### src/rtl/bus_store_arbiter_if.sv
// Store-bus arbitration interface: request/grant lines plus the shared-side
// AXI write handshakes that the arbiter observes.
interface bus_store_arbiter_if;
  logic m0_req;
  logic m1_req;
  logic awvalid;
  logic awready;
  logic wvalid;
  logic wready;
  logic wlast;
  logic bvalid;
  logic bready;
  logic m0_grnt;
  logic m1_grnt;
  logic busy;
  logic wdog_err;

  modport master (
    input  m0_req, m1_req,
    input  awvalid, awready, wvalid, wready, wlast, bvalid, bready,
    output m0_grnt, m1_grnt, busy, wdog_err
  );

  modport slave (
    output m0_req, m1_req,
    output awvalid, awready, wvalid, wready, wlast, bvalid, bready,
    input  m0_grnt, m1_grnt, busy, wdog_err
  );
endinterface

### src/rtl/bus_store_arbiter.sv
// Two-master arbiter for the shared AXI store bus. A grant covers one whole
// write (AW, W through wlast, B) and a sticky watchdog flags hung grants.
module bus_store_arbiter #(
  parameter bit          RR_EN       = 1'b1,
  parameter int unsigned WDOG_CYCLES = 1024,
  parameter int unsigned WDOG_W      = 11
) (
  input  logic               clk,
  input  logic               rst,
  bus_store_arbiter_if.master bus
);

  typedef enum logic [1:0] {
    IDLE = 2'd0,
    GNT0 = 2'd1,
    GNT1 = 2'd2
  } state_t;

  localparam bit              WDOG_EN   = (WDOG_CYCLES != 0);
  localparam logic [WDOG_W-1:0] WDOG_MAX  = WDOG_W'(WDOG_CYCLES);
  localparam logic [WDOG_W-1:0] WDOG_TRIP = WDOG_W'(WDOG_CYCLES - 1);

  state_t              state_r, state_s;
  logic                aw_done_r, aw_done_s;
  logic                w_done_r, w_done_s;
  logic                last_grnt_r, last_grnt_s;
  logic [WDOG_W-1:0]   wdog_cnt_r, wdog_cnt_s;
  logic                wdog_err_r, wdog_err_s;
  logic                m0_grnt_r, m1_grnt_r, busy_r;
  logic                aw_hs_s, wl_hs_s, b_hs_s;
  logic                release_s, pick_m1_s;

  assign aw_hs_s = bus.awvalid & bus.awready;
  assign wl_hs_s = bus.wvalid & bus.wready & bus.wlast;
  assign b_hs_s  = bus.bvalid & bus.bready;

  // Next-state, completion flags and watchdog
  always_comb begin
    state_s     = state_r;
    aw_done_s   = aw_done_r;
    w_done_s    = w_done_r;
    last_grnt_s = last_grnt_r;
    wdog_cnt_s  = wdog_cnt_r;
    wdog_err_s  = wdog_err_r;
    release_s   = 1'b0;
    pick_m1_s   = 1'b0;
    case (state_r)
      IDLE: begin
        // last_grnt: 0 = m0 last, 1 = m1 last; a tie goes to the other one
        if (bus.m0_req && bus.m1_req) begin
          if (RR_EN) begin
            pick_m1_s = ~last_grnt_r;
          end else begin
            pick_m1_s = 1'b0;
          end
        end else begin
          pick_m1_s = bus.m1_req;
        end
        if (bus.m0_req || bus.m1_req) begin
          state_s     = pick_m1_s ? GNT1 : GNT0;
          last_grnt_s = pick_m1_s;
          aw_done_s   = 1'b0;
          w_done_s    = 1'b0;
          wdog_cnt_s  = {WDOG_W{1'b0}};
        end else begin
          state_s = IDLE;
        end
      end
      GNT0, GNT1: begin
        aw_done_s = aw_done_r | aw_hs_s;
        w_done_s  = w_done_r | wl_hs_s;
        release_s = b_hs_s & aw_done_s & w_done_s;
        if (release_s) begin
          state_s = IDLE;
        end else begin
          state_s = state_r;
        end
        if (WDOG_EN) begin
          if (wdog_cnt_r != WDOG_MAX) begin
            wdog_cnt_s = wdog_cnt_r + WDOG_W'(1);
          end else begin
            wdog_cnt_s = wdog_cnt_r;
          end
          // The grant is never revoked here: cutting a live AXI burst is worse
          if ((wdog_cnt_r == WDOG_TRIP) && !release_s) begin
            wdog_err_s = 1'b1;
          end else begin
            wdog_err_s = wdog_err_r;
          end
        end else begin
          wdog_cnt_s = wdog_cnt_r;
          wdog_err_s = wdog_err_r;
        end
      end
      default: begin
        state_s = IDLE;
      end
    endcase
  end

  // State, flags and registered outputs
  always_ff @(posedge clk or posedge rst) begin
    if (rst) begin
      state_r     <= IDLE;
      aw_done_r   <= 1'b0;
      w_done_r    <= 1'b0;
      last_grnt_r <= 1'b1;
      wdog_cnt_r  <= {WDOG_W{1'b0}};
      wdog_err_r  <= 1'b0;
      m0_grnt_r   <= 1'b0;
      m1_grnt_r   <= 1'b0;
      busy_r      <= 1'b0;
    end else begin
      state_r     <= state_s;
      aw_done_r   <= aw_done_s;
      w_done_r    <= w_done_s;
      last_grnt_r <= last_grnt_s;
      wdog_cnt_r  <= wdog_cnt_s;
      wdog_err_r  <= wdog_err_s;
      m0_grnt_r   <= (state_s == GNT0);
      m1_grnt_r   <= (state_s == GNT1);
      busy_r      <= (state_s != IDLE);
    end
  end

  assign bus.m0_grnt  = m0_grnt_r;
  assign bus.m1_grnt  = m1_grnt_r;
  assign bus.busy     = busy_r;
  assign bus.wdog_err = wdog_err_r;

endmodule

### src/flat_wrapper.sv
// flat-port wrapper written by rule: the top's interface ports become plain ports
module bus_store_arbiter_flat 
#(
  parameter bit          RR_EN       = 1'b1,
  parameter int unsigned WDOG_CYCLES = 1024,
  parameter int unsigned WDOG_W      = 11
)
  (clk, rst, bus_m0_req, bus_m1_req, bus_awvalid, bus_awready, bus_wvalid, bus_wready, bus_wlast, bus_bvalid, bus_bready, bus_m0_grnt, bus_m1_grnt, bus_busy, bus_wdog_err);
  bus_store_arbiter_if bus_i ();
  input  logic clk;
  input  logic rst;
  input wire logic [$bits(bus_i.m0_req)-1:0] bus_m0_req;
  input wire logic [$bits(bus_i.m1_req)-1:0] bus_m1_req;
  input wire logic [$bits(bus_i.awvalid)-1:0] bus_awvalid;
  input wire logic [$bits(bus_i.awready)-1:0] bus_awready;
  input wire logic [$bits(bus_i.wvalid)-1:0] bus_wvalid;
  input wire logic [$bits(bus_i.wready)-1:0] bus_wready;
  input wire logic [$bits(bus_i.wlast)-1:0] bus_wlast;
  input wire logic [$bits(bus_i.bvalid)-1:0] bus_bvalid;
  input wire logic [$bits(bus_i.bready)-1:0] bus_bready;
  output wire logic [$bits(bus_i.m0_grnt)-1:0] bus_m0_grnt;
  output wire logic [$bits(bus_i.m1_grnt)-1:0] bus_m1_grnt;
  output wire logic [$bits(bus_i.busy)-1:0] bus_busy;
  output wire logic [$bits(bus_i.wdog_err)-1:0] bus_wdog_err;
  assign bus_i.m0_req = bus_m0_req;
  assign bus_i.m1_req = bus_m1_req;
  assign bus_i.awvalid = bus_awvalid;
  assign bus_i.awready = bus_awready;
  assign bus_i.wvalid = bus_wvalid;
  assign bus_i.wready = bus_wready;
  assign bus_i.wlast = bus_wlast;
  assign bus_i.bvalid = bus_bvalid;
  assign bus_i.bready = bus_bready;
  assign bus_m0_grnt = bus_i.m0_grnt;
  assign bus_m1_grnt = bus_i.m1_grnt;
  assign bus_busy = bus_i.busy;
  assign bus_wdog_err = bus_i.wdog_err;
  bus_store_arbiter #(.RR_EN(RR_EN), .WDOG_CYCLES(WDOG_CYCLES), .WDOG_W(WDOG_W)) u_core (.clk(clk), .rst(rst), .bus(bus_i));
endmodule
### config.mk
export PLATFORM = asap7
export DESIGN_NAME = bus_store_arbiter_flat
export DESIGN_NICKNAME = d
export VERILOG_FILES = /design/src/rtl/bus_store_arbiter_if.sv /design/src/rtl/bus_store_arbiter.sv /design/src/flat_wrapper.sv
export SDC_FILE = /design/constraint.sdc
export NUM_CORES = 1
export LEC_CHECK = 0
export ABC_AREA = 1
export BUFFER_PORTS_ARGS = -buffer_cell BUFx4_ASAP7_75t_R
export CAP_MARGIN = 40
export CORE_AREA = 2 2 8.1 8.3
export CORNER = BC
export CTS_BUF_LIST = BUFx4_ASAP7_75t_R
export DETAILED_ROUTE_END_ITERATION = 16
export DIE_AREA = 0 0 10.1 10.3
export GPL_ROUTABILITY_DRIVEN = 0
export PLACE_DENSITY = 0.8
export RECOVER_POWER = 100
export SLEW_MARGIN = 40
export SYNTH_ARGS = -nofsm -noshare
export SYNTH_HDL_FRONTEND = slang
export SYNTH_SLANG_ARGS = --single-unit
### constraint.sdc
# times in ps, capacitances in fF
create_clock -name clk -period 405 [get_ports clk]
set_clock_uncertainty 10 [all_clocks]
set_input_delay 40.5 -clock clk [delete_from_list [all_inputs] [get_ports clk]]
set_output_delay 40.5 -clock clk [all_outputs]
set_load 2 [all_outputs]
### Word-level counts from Yosys, hierarchy flattened

Cells that the tools add are included.

| storage, ports and cells | value |
|---|---|
| register bits | 20 |
| latch bits | 0 |
| bits in writable memories | 0 |
| bits in read-only memories | 0 |
| input port bits | 11 |
| output and inout port bits | 4 |
| logic and storage cells | 51 |
| memories | 0 |

| operators by class | value |
|---|---|
| add/sub/neg operators | 1 |
| $mul | 0 |
| div/mod/pow operators | 0 |
| $lt $le $gt $ge | 0 |
| equal/unequal tests | 8 |
| shift-type cells | 0 |
| mux-type cells | 12 |
| bitwise operators | 9 |
| reductions and logical operators | 12 |

Operators by type and width:

| operator | count |
|---|---|
| $mux 11 | 2 |
| $pmux 11 s2 | 1 |
| $add 11x1->11 const B | 1 |
| $eq 11x10->1 const B | 1 |
| $ne 11x11->1 const B | 1 |
| $and 1x1->1 | 6 |
| $mux 2 | 3 |
| $reduce_and 2->1 | 3 |
| $eq 2x1->1 const B | 2 |
| $eq 2x2->1 const B | 2 |
| $ne 2x1->1 const B | 2 |
| $pmux 1 s2 | 2 |
| $pmux 2 s2 | 1 |
| $reduce_bool 2->1 | 2 |
| $mux 1 | 3 |
| $reduce_and 3->1 | 1 |
| $logic_and 1x1->1 | 2 |
| $logic_not 2->1 | 1 |
| $or 1x1->1 | 2 |
| $reduce_or 2->1 | 1 |
| $logic_not 1->1 | 1 |
| $logic_or 1x1->1 | 1 |
| $not 1->1 | 1 |

### Longest topological paths before layout

Gate-level depths: netlist of the first run.

| depth | value |
|---|---|
| depth after elaboration | 7 |
| mapped depth | 8 |

### Worst setup path before layout of the first run

OpenSTA, ideal clock, no wires.

| path | value |
|---|---|
| path type | register -> register |
| from | register, netlist name u_core.bus.m1_grnt |
| to | register u_core.wdog_cnt_r[10] |
| library setup time | 15.0 ps |
| arrival time | 162.8 ps |
| data required time | 380.0 ps |
| setup slack | 217.2 ps |
| cell stages (with the launch flop) | 7 |
| period minus slack after synthesis | 187.8 ps |
| cells stage by stage | DFFASRHQNx1 > XOR2x1 > BUFx6f > NOR2x2 > AOI21x1 > AOI21x1 > NOR2x2 |

RTL lines:

| element | line | text |
|---|---|---|
| end signal, assigned | bus_store_arbiter.sv:108 | `wdog_cnt_r <= {WDOG_W{1'b0}};` |
| end signal, assigned | bus_store_arbiter.sv:118 | `wdog_cnt_r <= wdog_cnt_s;` |
| end, declared | bus_store_arbiter.sv:27 | `logic [WDOG_W-1:0] wdog_cnt_r, wdog_cnt_s;` |

==> results of run 1 <==
-- flip-flops by register name, summed over array words and instances, names as in the netlist --
signal,count
u_core.w_done_r,1
u_core.last_grnt_r,1
u_core.bus.m1_grnt,1
u_core.bus.busy,1
u_core.aw_done_r,1
u_core.bus.m0_grnt,1
u_core.wdog_cnt_r,11
u_core.bus.wdog_err,1
-- layout make-up --
class,instances,area (um2)
sequential,18,6.82
clock buffer,3,0.306
fill,171,14.7
clock inverter,1,0.0583
inverter,26,1.14
timing repair buffer,14,1.43
tap,44,1.28
tie,18,0.787
multi-input combinational,83,9.43
-- how the worst max path moves through the flow --
stage	slack, ps	end
2_1_floorplan	217	u_core.wdog_cnt_r[10]
6_report	178	u_core.wdog_cnt_r[10]
4_1_cts	177	u_core.wdog_cnt_r[9]
5_1_grt	168	u_core.wdog_cnt_r[9]
3_5_place_dp	179	u_core.wdog_cnt_r[10]
3_3_place_gp	183	u_core.wdog_cnt_r[9]
-- stage by stage --
step / total power (W) / instance area [um2] / utilization, %
2_1_floorplan: 0.000361 / 18.6 / -
5_1_grt: 0.000441 / 21.3 / 59.2
6_report: 0.000423 / 21.3 / 59.2
3_5_place_dp: 0.000386 / 21.0 / 58.3
3_3_place_gp: 0.000380 / 21.0 / 58.3
4_1_cts: 0.000427 / 21.3 / 59.3
-- cells in the mapped netlist, drive strengths merged --
library cell / count
INV: 26
AO22: 2
NOR2: 19
AO21: 4
OA21: 1
NAND3: 4
XOR2: 5
OAI22: 4
AND2: 4
DFFASRHQN: 18
AND4: 1
NAND2: 17
AOI21: 7
AND3: 1
OAI21: 11
XNOR2: 1
NOR3: 2
BUF: 3
TIEHI: 1
-- critical path, cell delays in order, from the launching register on --
cell,delay (ps)
DFFASRHQNx1,59
XOR2x1,44
NAND2x1,29
INVx1,11
AOI21x1,35
AOI21x1,17
NOR2x2,8
-- metal layers --
layer	GRT usage, %	vias to the layer above
M1	-	450
M2	7.28	604
M3	7.49	46
M4	1.38	14
M5	1.79	0
M6	0	0
M7	0	-
-- logic make-up after synthesis --
family                    share of synthesized area, %
buffers and inverters                             8.18
and+or+nand+nor                                   28.7
other                                            0.245
AOI/OAI and AO/OA                                 19.1
DFF                                               38.3
xor gates and xnor gates                          5.48
-- power groups by stage --
stage / clock, W / sequential [W] / combinational [W]
global route: 0.0000440 / 0.000141 / 0.000256
CTS: 0.0000419 / 0.000138 / 0.000247
floorplan: 0 / 0.000131 / 0.000230
finish: 0.0000408 / 0.000138 / 0.000245
detailed placement: 0 / 0.000140 / 0.000246
global placement: 0 / 0.000139 / 0.000242
==> results.ini, run 1 <==
[logic_synthesis]
avgSynthCellArea_um2=0.136
yosysTopAreaCell=DFFASRHQNx1
ys_seq_area_share_pct=38.3
synth.distinct_cells=23
netlist.area_leader.share_pct=38.3
ys_top_cells_by_area=DFFASRHQNx1 38%, NAND2x1 7.9%, OAI21x1 7.2%
ys_seq_elements=18
synth_cells=131
synth_area_um2=17.8
synth_warnings=1

[finish]
final_cell_mix=26 x INVx1, 18 x DFFASRHQNx1, 18 x TIEHIx1, 17 x NAND2x1, 17 x BUFx4
mostFrequentLayoutCell=INVx1
nets=175
layoutNonFillerInstCount=207
antenna_cells=0
drive_gt1_share_pct=21.5
syn_to_final_growth_pct=19.3

[clock_network]
ctsHoldBuffers=0
clkTransAtPathRegs_ps=16
clk_latency_ps=38
clk_path_buf_depth=2
cts_resized=0
htreeDepth=1
clock-root-buffer=BUFx4
cts_buffers=3
cts_tree=built
clock_sinks=18
cts_setup_buffers=0

[detailed_routing]
routed_wl_um=293
m4_length_um=20
wl_per_cell_um=1.42
vias=1114
viasPerCell=5.38
dr_wl_m3_um=155
ant_nets=0
initialDrtViolationCount=10
drc=0
firstDrtPassIters=2
top_layer=M5
wl_m2_um=101

[setup_path]
cp.arrival_ps=244
startpoint=u_core.bus.m0_grnt
start_kind=flop
worst_r2r_path_depth=6
cp.required_ps=421
cp_max_fo=11
crit_type=reg -> reg
endpoint_kind=flop
reg2reg_slack_ps=178
regToRegStartpoint=u_core.bus.m0_grnt
regToRegEndpoint=u_core.wdog_cnt_r[10]

[place]
hpwl_um=244
pre_cts_ws_ps=179
io_buffers=14
place_inst=203

[floorplanning]
die_h_um=10.3
dieArea_um2=104
rows=22
initial_core_util_pct=49.6
core_um2=35.9
dieWidth_um=10.1
io_pins=15

[worst_hold_path]
hp-class=in -> async

[global_route]
grt_max_degree=19
grt_pass1_wl_um=495
grt-ovfl-total=0
grt_pass1_vias=1104
track_usage_pct=3.69

[power]
p_int_w=0.000213
power_frac_comb_pct=57.8
p_sw_w=0.000210
p_sw_share_pct=49.7
clockPowerShare_pct=9.6
power_density_mw_per_mm2=19900
p_leak_nw=9.71
vdd_drop_max_mv=4.99
power_frac_seq_pct=32.6

[timing]
fin_crit_ps=227
slew_viol_final=0
rsz0062_at_grt=false
setup_viol=0
tightest_slew_ps=115
relSlewSlack_pct=64.2
hold-worst-slack_ps=22.1
post-route-period-util_pct=56.2
setup_tns_ps=0
max_freq_mhz=4400
hold_viol_final=0
layout_setup_ws_ps=178

[run]
cap_viol_max_count=0

[outcome]
outcome=finished, final reports clean

No activity file was read; power rests on OpenSTA's default activity.
==> inputs of run 2 (changes only) <==
--- a/config.mk
+++ b/config.mk
@@ -14,7 +14,7 @@
 export DETAILED_ROUTE_END_ITERATION = 16
 export DIE_AREA = 0 0 10.1 10.3
 export GPL_ROUTABILITY_DRIVEN = 0
-export PLACE_DENSITY = 0.8
+export PLACE_DENSITY = 0.82
 export RECOVER_POWER = 100
 export SLEW_MARGIN = 40
 export SYNTH_ARGS = -nofsm -noshare
==> constraint.sdc (replaced) <==
# times in ps, capacitances in fF
create_clock -name clk -period 190 [get_ports clk]
set_clock_uncertainty 10 [all_clocks]
set_input_delay 19 -clock clk [delete_from_list [all_inputs] [get_ports clk]]
set_output_delay 19 -clock clk [all_outputs]
set_load 2 [all_outputs]
==> results.ini, run 2 (synthesis gave the netlist of run 1 again) <==
[timing]
rsz0062_at_grt=false
tightest_slew_ps=70.4  ; -44.2 ps
max_freq_mhz=5470  ; +25%
relSlewSlack_pct=78.0  ; +14 points
slew_viol_final=0  ; unchanged
setup_tns_ps=0  ; unchanged
setup_viol=0  ; unchanged
hold-worst-slack_ps=0.720  ; -21.4 ps
post-route-period-util_pct=96.1  ; +40 points
hold_viol_final=0  ; unchanged
fin_crit_ps=183  ; -44.8 ps

[finish]
mostFrequentLayoutCell=INVx1
nets=187  ; +6.9%
largest_reg_flops=11  ; unchanged
final_cell_mix=26 x INVx1, 18 x DFFASRHQNx1, 18 x TIEHIx1, 17 x BUFx4, 16 x NAND2x1
drive_gt1_share_pct=27.4  ; +6.0 points
syn_to_final_growth_pct=25.2
largest_register=u_core.wdog_cnt_r
antenna_cells=0  ; unchanged

[floorplanning]
rows=22  ; unchanged
dieWidth_um=10.1  ; unchanged
core_um2=35.9  ; unchanged
die_h_um=10.3  ; unchanged
initial_core_util_pct=49.6  ; unchanged
dieArea_um2=104  ; unchanged
io_pins=15  ; unchanged

[clock_network]
cts_buffers=3  ; unchanged
clk_path_buf_depth=2  ; unchanged
htreeDepth=1  ; unchanged
cts_resized=0  ; unchanged
clk_latency_ps=39  ; about the same
clkTransAtPathRegs_ps=17  ; about the same
clock-root-buffer=BUFx4
cts_tree=built
clock_sinks=18  ; unchanged
cts_setup_buffers=0  ; unchanged

[outcome]
outcome=finished, final reports clean

[power]
power_density_mw_per_mm2=43200  ; +120%
p_leak_nw=10.7  ; +11%
vdd_drop_max_mv=12.2  ; +150%
p_total_w=0.000965  ; +130%

[setup_path]
start_kind=flop
cp.required_ps=205  ; -217 ps
endpoint_kind=flop
regToRegStartpoint=u_core.bus.m0_grnt
regToRegEndpoint=u_core.wdog_cnt_r[5]
crit_type=reg -> reg
cp.arrival_ps=197  ; -46 ps
cp_max_fo=5  ; -6
worst_r2r_path_depth=7  ; +1
reg2reg_slack_ps=7  ; -170 ps

[global_route]
grt-ovfl-total=0  ; unchanged
grt_max_degree=12  ; -7
grt_pass1_vias=1169  ; +5.9%
grt_pass1_wl_um=518  ; +4.6%
track_usage_pct=3.83  ; +0.14 points

[detailed_routing]
viasPerCell=5.31  ; -1.3%
vias=1163  ; +4.4%
ant_nets=0  ; unchanged
initialDrtViolationCount=17  ; +7
wl_per_cell_um=1.38  ; -2.3%
firstDrtPassIters=2  ; unchanged
routed_wl_um=303  ; +3.4%
drc=0  ; unchanged

[place]
hpwl_um=263  ; +7.8%
io_buffers=14  ; unchanged

[run]
cap_viol_max_count=0  ; unchanged

[worst_hold_path]
hp-class=in -> async

## run 2: per-stage QoR
stage | utilization, % | instance area (um2) | worst slack (ps) | std cells
2_1_floorplan | - | 18.6 | 2.25 | 148
3_3_place_gp | 61.0 | 21.9 | 11.1 | 214
3_5_place_dp | 61.0 | 21.9 | 8.20 | 214
4_1_cts | 62.2 | 22.4 | 6.77 | 219
5_1_grt | 62.1 | 22.3 | 1.00 | 219
6_report | 62.1 | 22.3 | 7.34 | 219
## run 2: final cells by class
cell class | instances | area, um2
fillers | 178 | 13.6
multi-input cells | 83 | 9.49
flip-flops and latches | 18 | 6.82
repair buffers | 26 | 2.42
well taps | 44 | 1.28
inverters | 26 | 1.14
tie cells | 18 | 0.787
clock buffers | 3 | 0.306
clock inverters | 1 | 0.0583
## run 2: repair_timing
item / 4_1_cts / 5_1_grt
endpoints found under the setup margin: 0 / 0
hold buffers: 1 / 0
endpoints found under the hold margin: 10 / 0
## run 2: worst max-delay path by stage
stage,from,end
after CTS,u_core.wdog_cnt_r[4],u_core.wdog_cnt_r[10]
final,u_core.bus.m0_grnt,u_core.wdog_cnt_r[5]
after floorplan,u_core.bus.m1_grnt,u_core.wdog_cnt_r[10]
after global routing,u_core.wdog_cnt_r[4],u_core.wdog_cnt_r[10]
after detailed placement,u_core.wdog_cnt_r[4],u_core.wdog_cnt_r[10]
after global placement,u_core.wdog_cnt_r[4],u_core.wdog_cnt_r[10]
## run 2: critical path, stage by stage (launching register included)
cell and delay, ps:
DFFASRHQNx1 48, BUFx2 23, NAND2x1 15, NOR2x2 16
NOR2x2 9, AOI21x1 14, BUFx3 23, OAI21x1 10
## run 2: power by group
part           switching [W]  internal, W  total (W)
clock network      0.0000462    0.0000397  0.0000859
logic               0.000341     0.000258   0.000599
registers          0.0000719     0.000207   0.000279
total               0.000459     0.000505   0.000965
## run 2: metal layers
| metal | vias up | share of wire [%] | GRT usage, % | wire length (um) |
|---|---|---|---|---|
| M1 | 474 | - | - | - |
| M2 | 618 | 33 | 7.75 | 101 |
| M3 | 51 | 55 | 8.21 | 167 |
| M4 | 18 | 5.6 | 0.948 | 17 |
| M5 | 2 | 5.3 | 1.56 | 16 |
| M6 | 0 | 0 | 0 | 0 |
| M7 | - | 0 | 0 | 0 |
==> inputs of run 3 (changes only) <==
--- a/config.mk
+++ b/config.mk
@@ -6,7 +6,7 @@
 export NUM_CORES = 1
 export LEC_CHECK = 0
 export ABC_AREA = 1
-export BUFFER_PORTS_ARGS = -buffer_cell BUFx4_ASAP7_75t_R
+export BUFFER_PORTS_ARGS = -buffer_cell BUFx2_ASAP7_75t_R
 export CAP_MARGIN = 40
 export CORE_AREA = 2 2 8.1 8.3
 export CORNER = BC
==> constraint.sdc (replaced) <==
# times in ps, capacitances in fF
create_clock -name clk -period 190 [get_ports clk]
set_clock_uncertainty 10 [all_clocks]
set_input_delay 9.5 -clock clk [delete_from_list [all_inputs] [get_ports clk]]
set_output_delay 9.5 -clock clk [all_outputs]
set_load 2 [all_outputs]
==> results.ini, run 3 (synthesis gave the netlist of run 1 again) <==
[outcome]
outcome=finished, final reports clean

[finish]
fillerInstances=190  ; +6.7%
final_cell_mix=26 x INVx1, 25 x BUFx2, 18 x DFFASRHQNx1, 18 x TIEHIx1, 16 x NAND2x1
postLayoutCellArea_um2=22.5  ; +0.85%
drive_gt1_share_pct=30.6  ; +3.2 points
syn_to_final_growth_pct=26.3
largest_reg_flops=11  ; unchanged
nets=195  ; +4.3%
mostFrequentLayoutCell=INVx1
multi_input_area_um2=9.49  ; unchanged
antenna_cells=0  ; unchanged
largest_register=u_core.wdog_cnt_r
register_area_um2=6.82  ; unchanged

[floorplanning]
rows=22  ; unchanged
die_h_um=10.3  ; unchanged
dieArea_um2=104  ; unchanged
dieWidth_um=10.1  ; unchanged
core_um2=35.9  ; unchanged
io_pins=15  ; unchanged
initial_core_util_pct=49.6  ; unchanged

[detailed_routing]
firstDrtPassIters=4  ; +2
drc=0  ; unchanged
initialDrtViolationCount=8  ; -9
ant_nets=0  ; unchanged
wl_m2_um=104  ; +3.0%
dr_wl_m3_um=152  ; -9.0%
m4_length_um=18  ; +5.9%
routed_wl_um=295  ; -2.6%
wl_per_cell_um=1.30  ; -6.1%
vias=1215  ; +4.5%
viasPerCell=5.35  ; +0.79%

[power]
p_leak_nw=10.7  ; -0.41%
power_density_mw_per_mm2=43000  ; -0.51%
p_total_w=0.000968  ; +0.33%
vdd_drop_max_mv=12.9  ; +5.1%

[place]
pre_cts_ws_ps=8.66  ; +0.464 ps
io_buffers=14  ; unchanged
placed_area_um2=21.4  ; -2.3%
hpwl_um=240  ; -8.6%

[timing]
setup_tns_ps=0  ; unchanged
setup_viol=0  ; unchanged
tightest_slew_ps=113  ; +43.0 ps
slew_viol_final=0  ; unchanged
relSlewSlack_pct=64.6  ; -13 points
hold-worst-slack_ps=1.86  ; +1.14 ps
max_freq_mhz=5430  ; -0.78%
hold_viol_final=0  ; unchanged
rsz0062_at_grt=false
fin_crit_ps=184  ; +1.44 ps
layout_setup_ws_ps=5.90  ; -1.44 ps
post-route-period-util_pct=96.9  ; +0.76 points

[run]
cap_viol_max_count=0  ; unchanged

[setup_path]
start_kind=flop
critical_path.max_stage_delay_ps=49  ; about the same
cp_common_cell=NOR2x2
cp.required_ps=205  ; about the same
cpMaxStageDelayCell=DFFASRHQNx1
cp_max_fo=5  ; unchanged
path_cells=BUFx2 -> NAND2x1 -> NOR2x2 -> NOR2x2 -> AOI21x1 -> BUFx3 -> OAI22x1
cp.arrival_ps=199  ; about the same
endpoint_kind=flop
crit_type=reg -> reg

[global_route]
track_usage_pct=3.68  ; -0.16 points
grt_max_degree=19  ; +7
grt-ovfl-total=0  ; unchanged
grt_pass1_vias=1142  ; -2.3%
grt_pass1_wl_um=501  ; -3.3%

[worst_hold_path]
hp-class=in -> reg

[clock_network]
clock_sinks=18  ; unchanged
cts_buffers=3  ; unchanged
cts_tree=built
cts_resized=0  ; unchanged
clock-root-buffer=BUFx4
clk_latency_ps=38  ; about the same
clkTransAtPathRegs_ps=15  ; -2 ps
htreeDepth=1  ; unchanged
clk_path_buf_depth=2  ; unchanged

[run 3: cell count changes in the layout (fill, tap and decap cells not counted)]
cell   change
BUFx3      +1
BUFx2     +21
BUFx4     -14
[run 3: cell type report]
type	instances	share of cell area (%)
inverter	26	5.06
multi-input combinational	83	42.2
sequential	18	30.3
clock inverter	1	0.259
tie	18	3.50
tap	44	5.70
clock buffer	3	1.36
timing repair buffer	34	11.6
[run 3: per-layer routing]
metal  vias up  track usage [%]
M4          18            0.869
M1         490                -
M3          50             7.26
M7           -                0
M5           2             1.75
M6           0                0
M2         655             7.96
[run 3: per-stage QoR]
| stage | util, % | instances |
|---|---|---|
| CTS | 62.5 | 226 |
| global placement | 59.6 | 213 |
| global route | 62.6 | 227 |
| floorplan | - | 148 |
| detailed placement | 59.6 | 213 |
| finish | 62.6 | 227 |
[run 3: critical path: cells and delay by family, from the launching register on]
kind / cells / cell delay [ps]
AO/OA/AOI/OAI: 2 / 23
flip-flops: 1 / 49
buffers and inverters: 2 / 46
AND/OR/NAND/NOR: 3 / 40
[run 3: path summary, 6_finish.rpt]
kind	cells past startpoint	start	to	slack (ps)
worst max-delay path	7	u_core.bus.m0_grnt	u_core.wdog_cnt_r[6]	6
worst min-delay path	5	bus_bready	u_core.bus.m0_grnt	2
worst max register to register	7	u_core.bus.m0_grnt	u_core.wdog_cnt_r[6]	6
worst min register to register	1	u_core.bus.wdog_err	u_core.bus.wdog_err	27
max in group asynchronous	4	rst	u_core.last_grnt_r	115
min in group asynchronous	4	rst	u_core.wdog_cnt_r[4]	10
[run 3: power breakdown]
| group | switching [W] | total, W | internal, W |
|---|---|---|---|
| Combinational | 0.000343 | 0.000604 | 0.000260 |
| Sequential | 0.0000703 | 0.000278 | 0.000208 |
| Clock | 0.0000463 | 0.0000860 | 0.0000397 |
| Total | 0.000460 | 0.000968 | 0.000508 |
[run 3: repair_timing]
item | CTS | global route
setup endpoints to repair | 0 | 1
endpoints found under the hold margin | 23 | 0
setup buffers | 0 | 1
hold buffers | 9 | 0
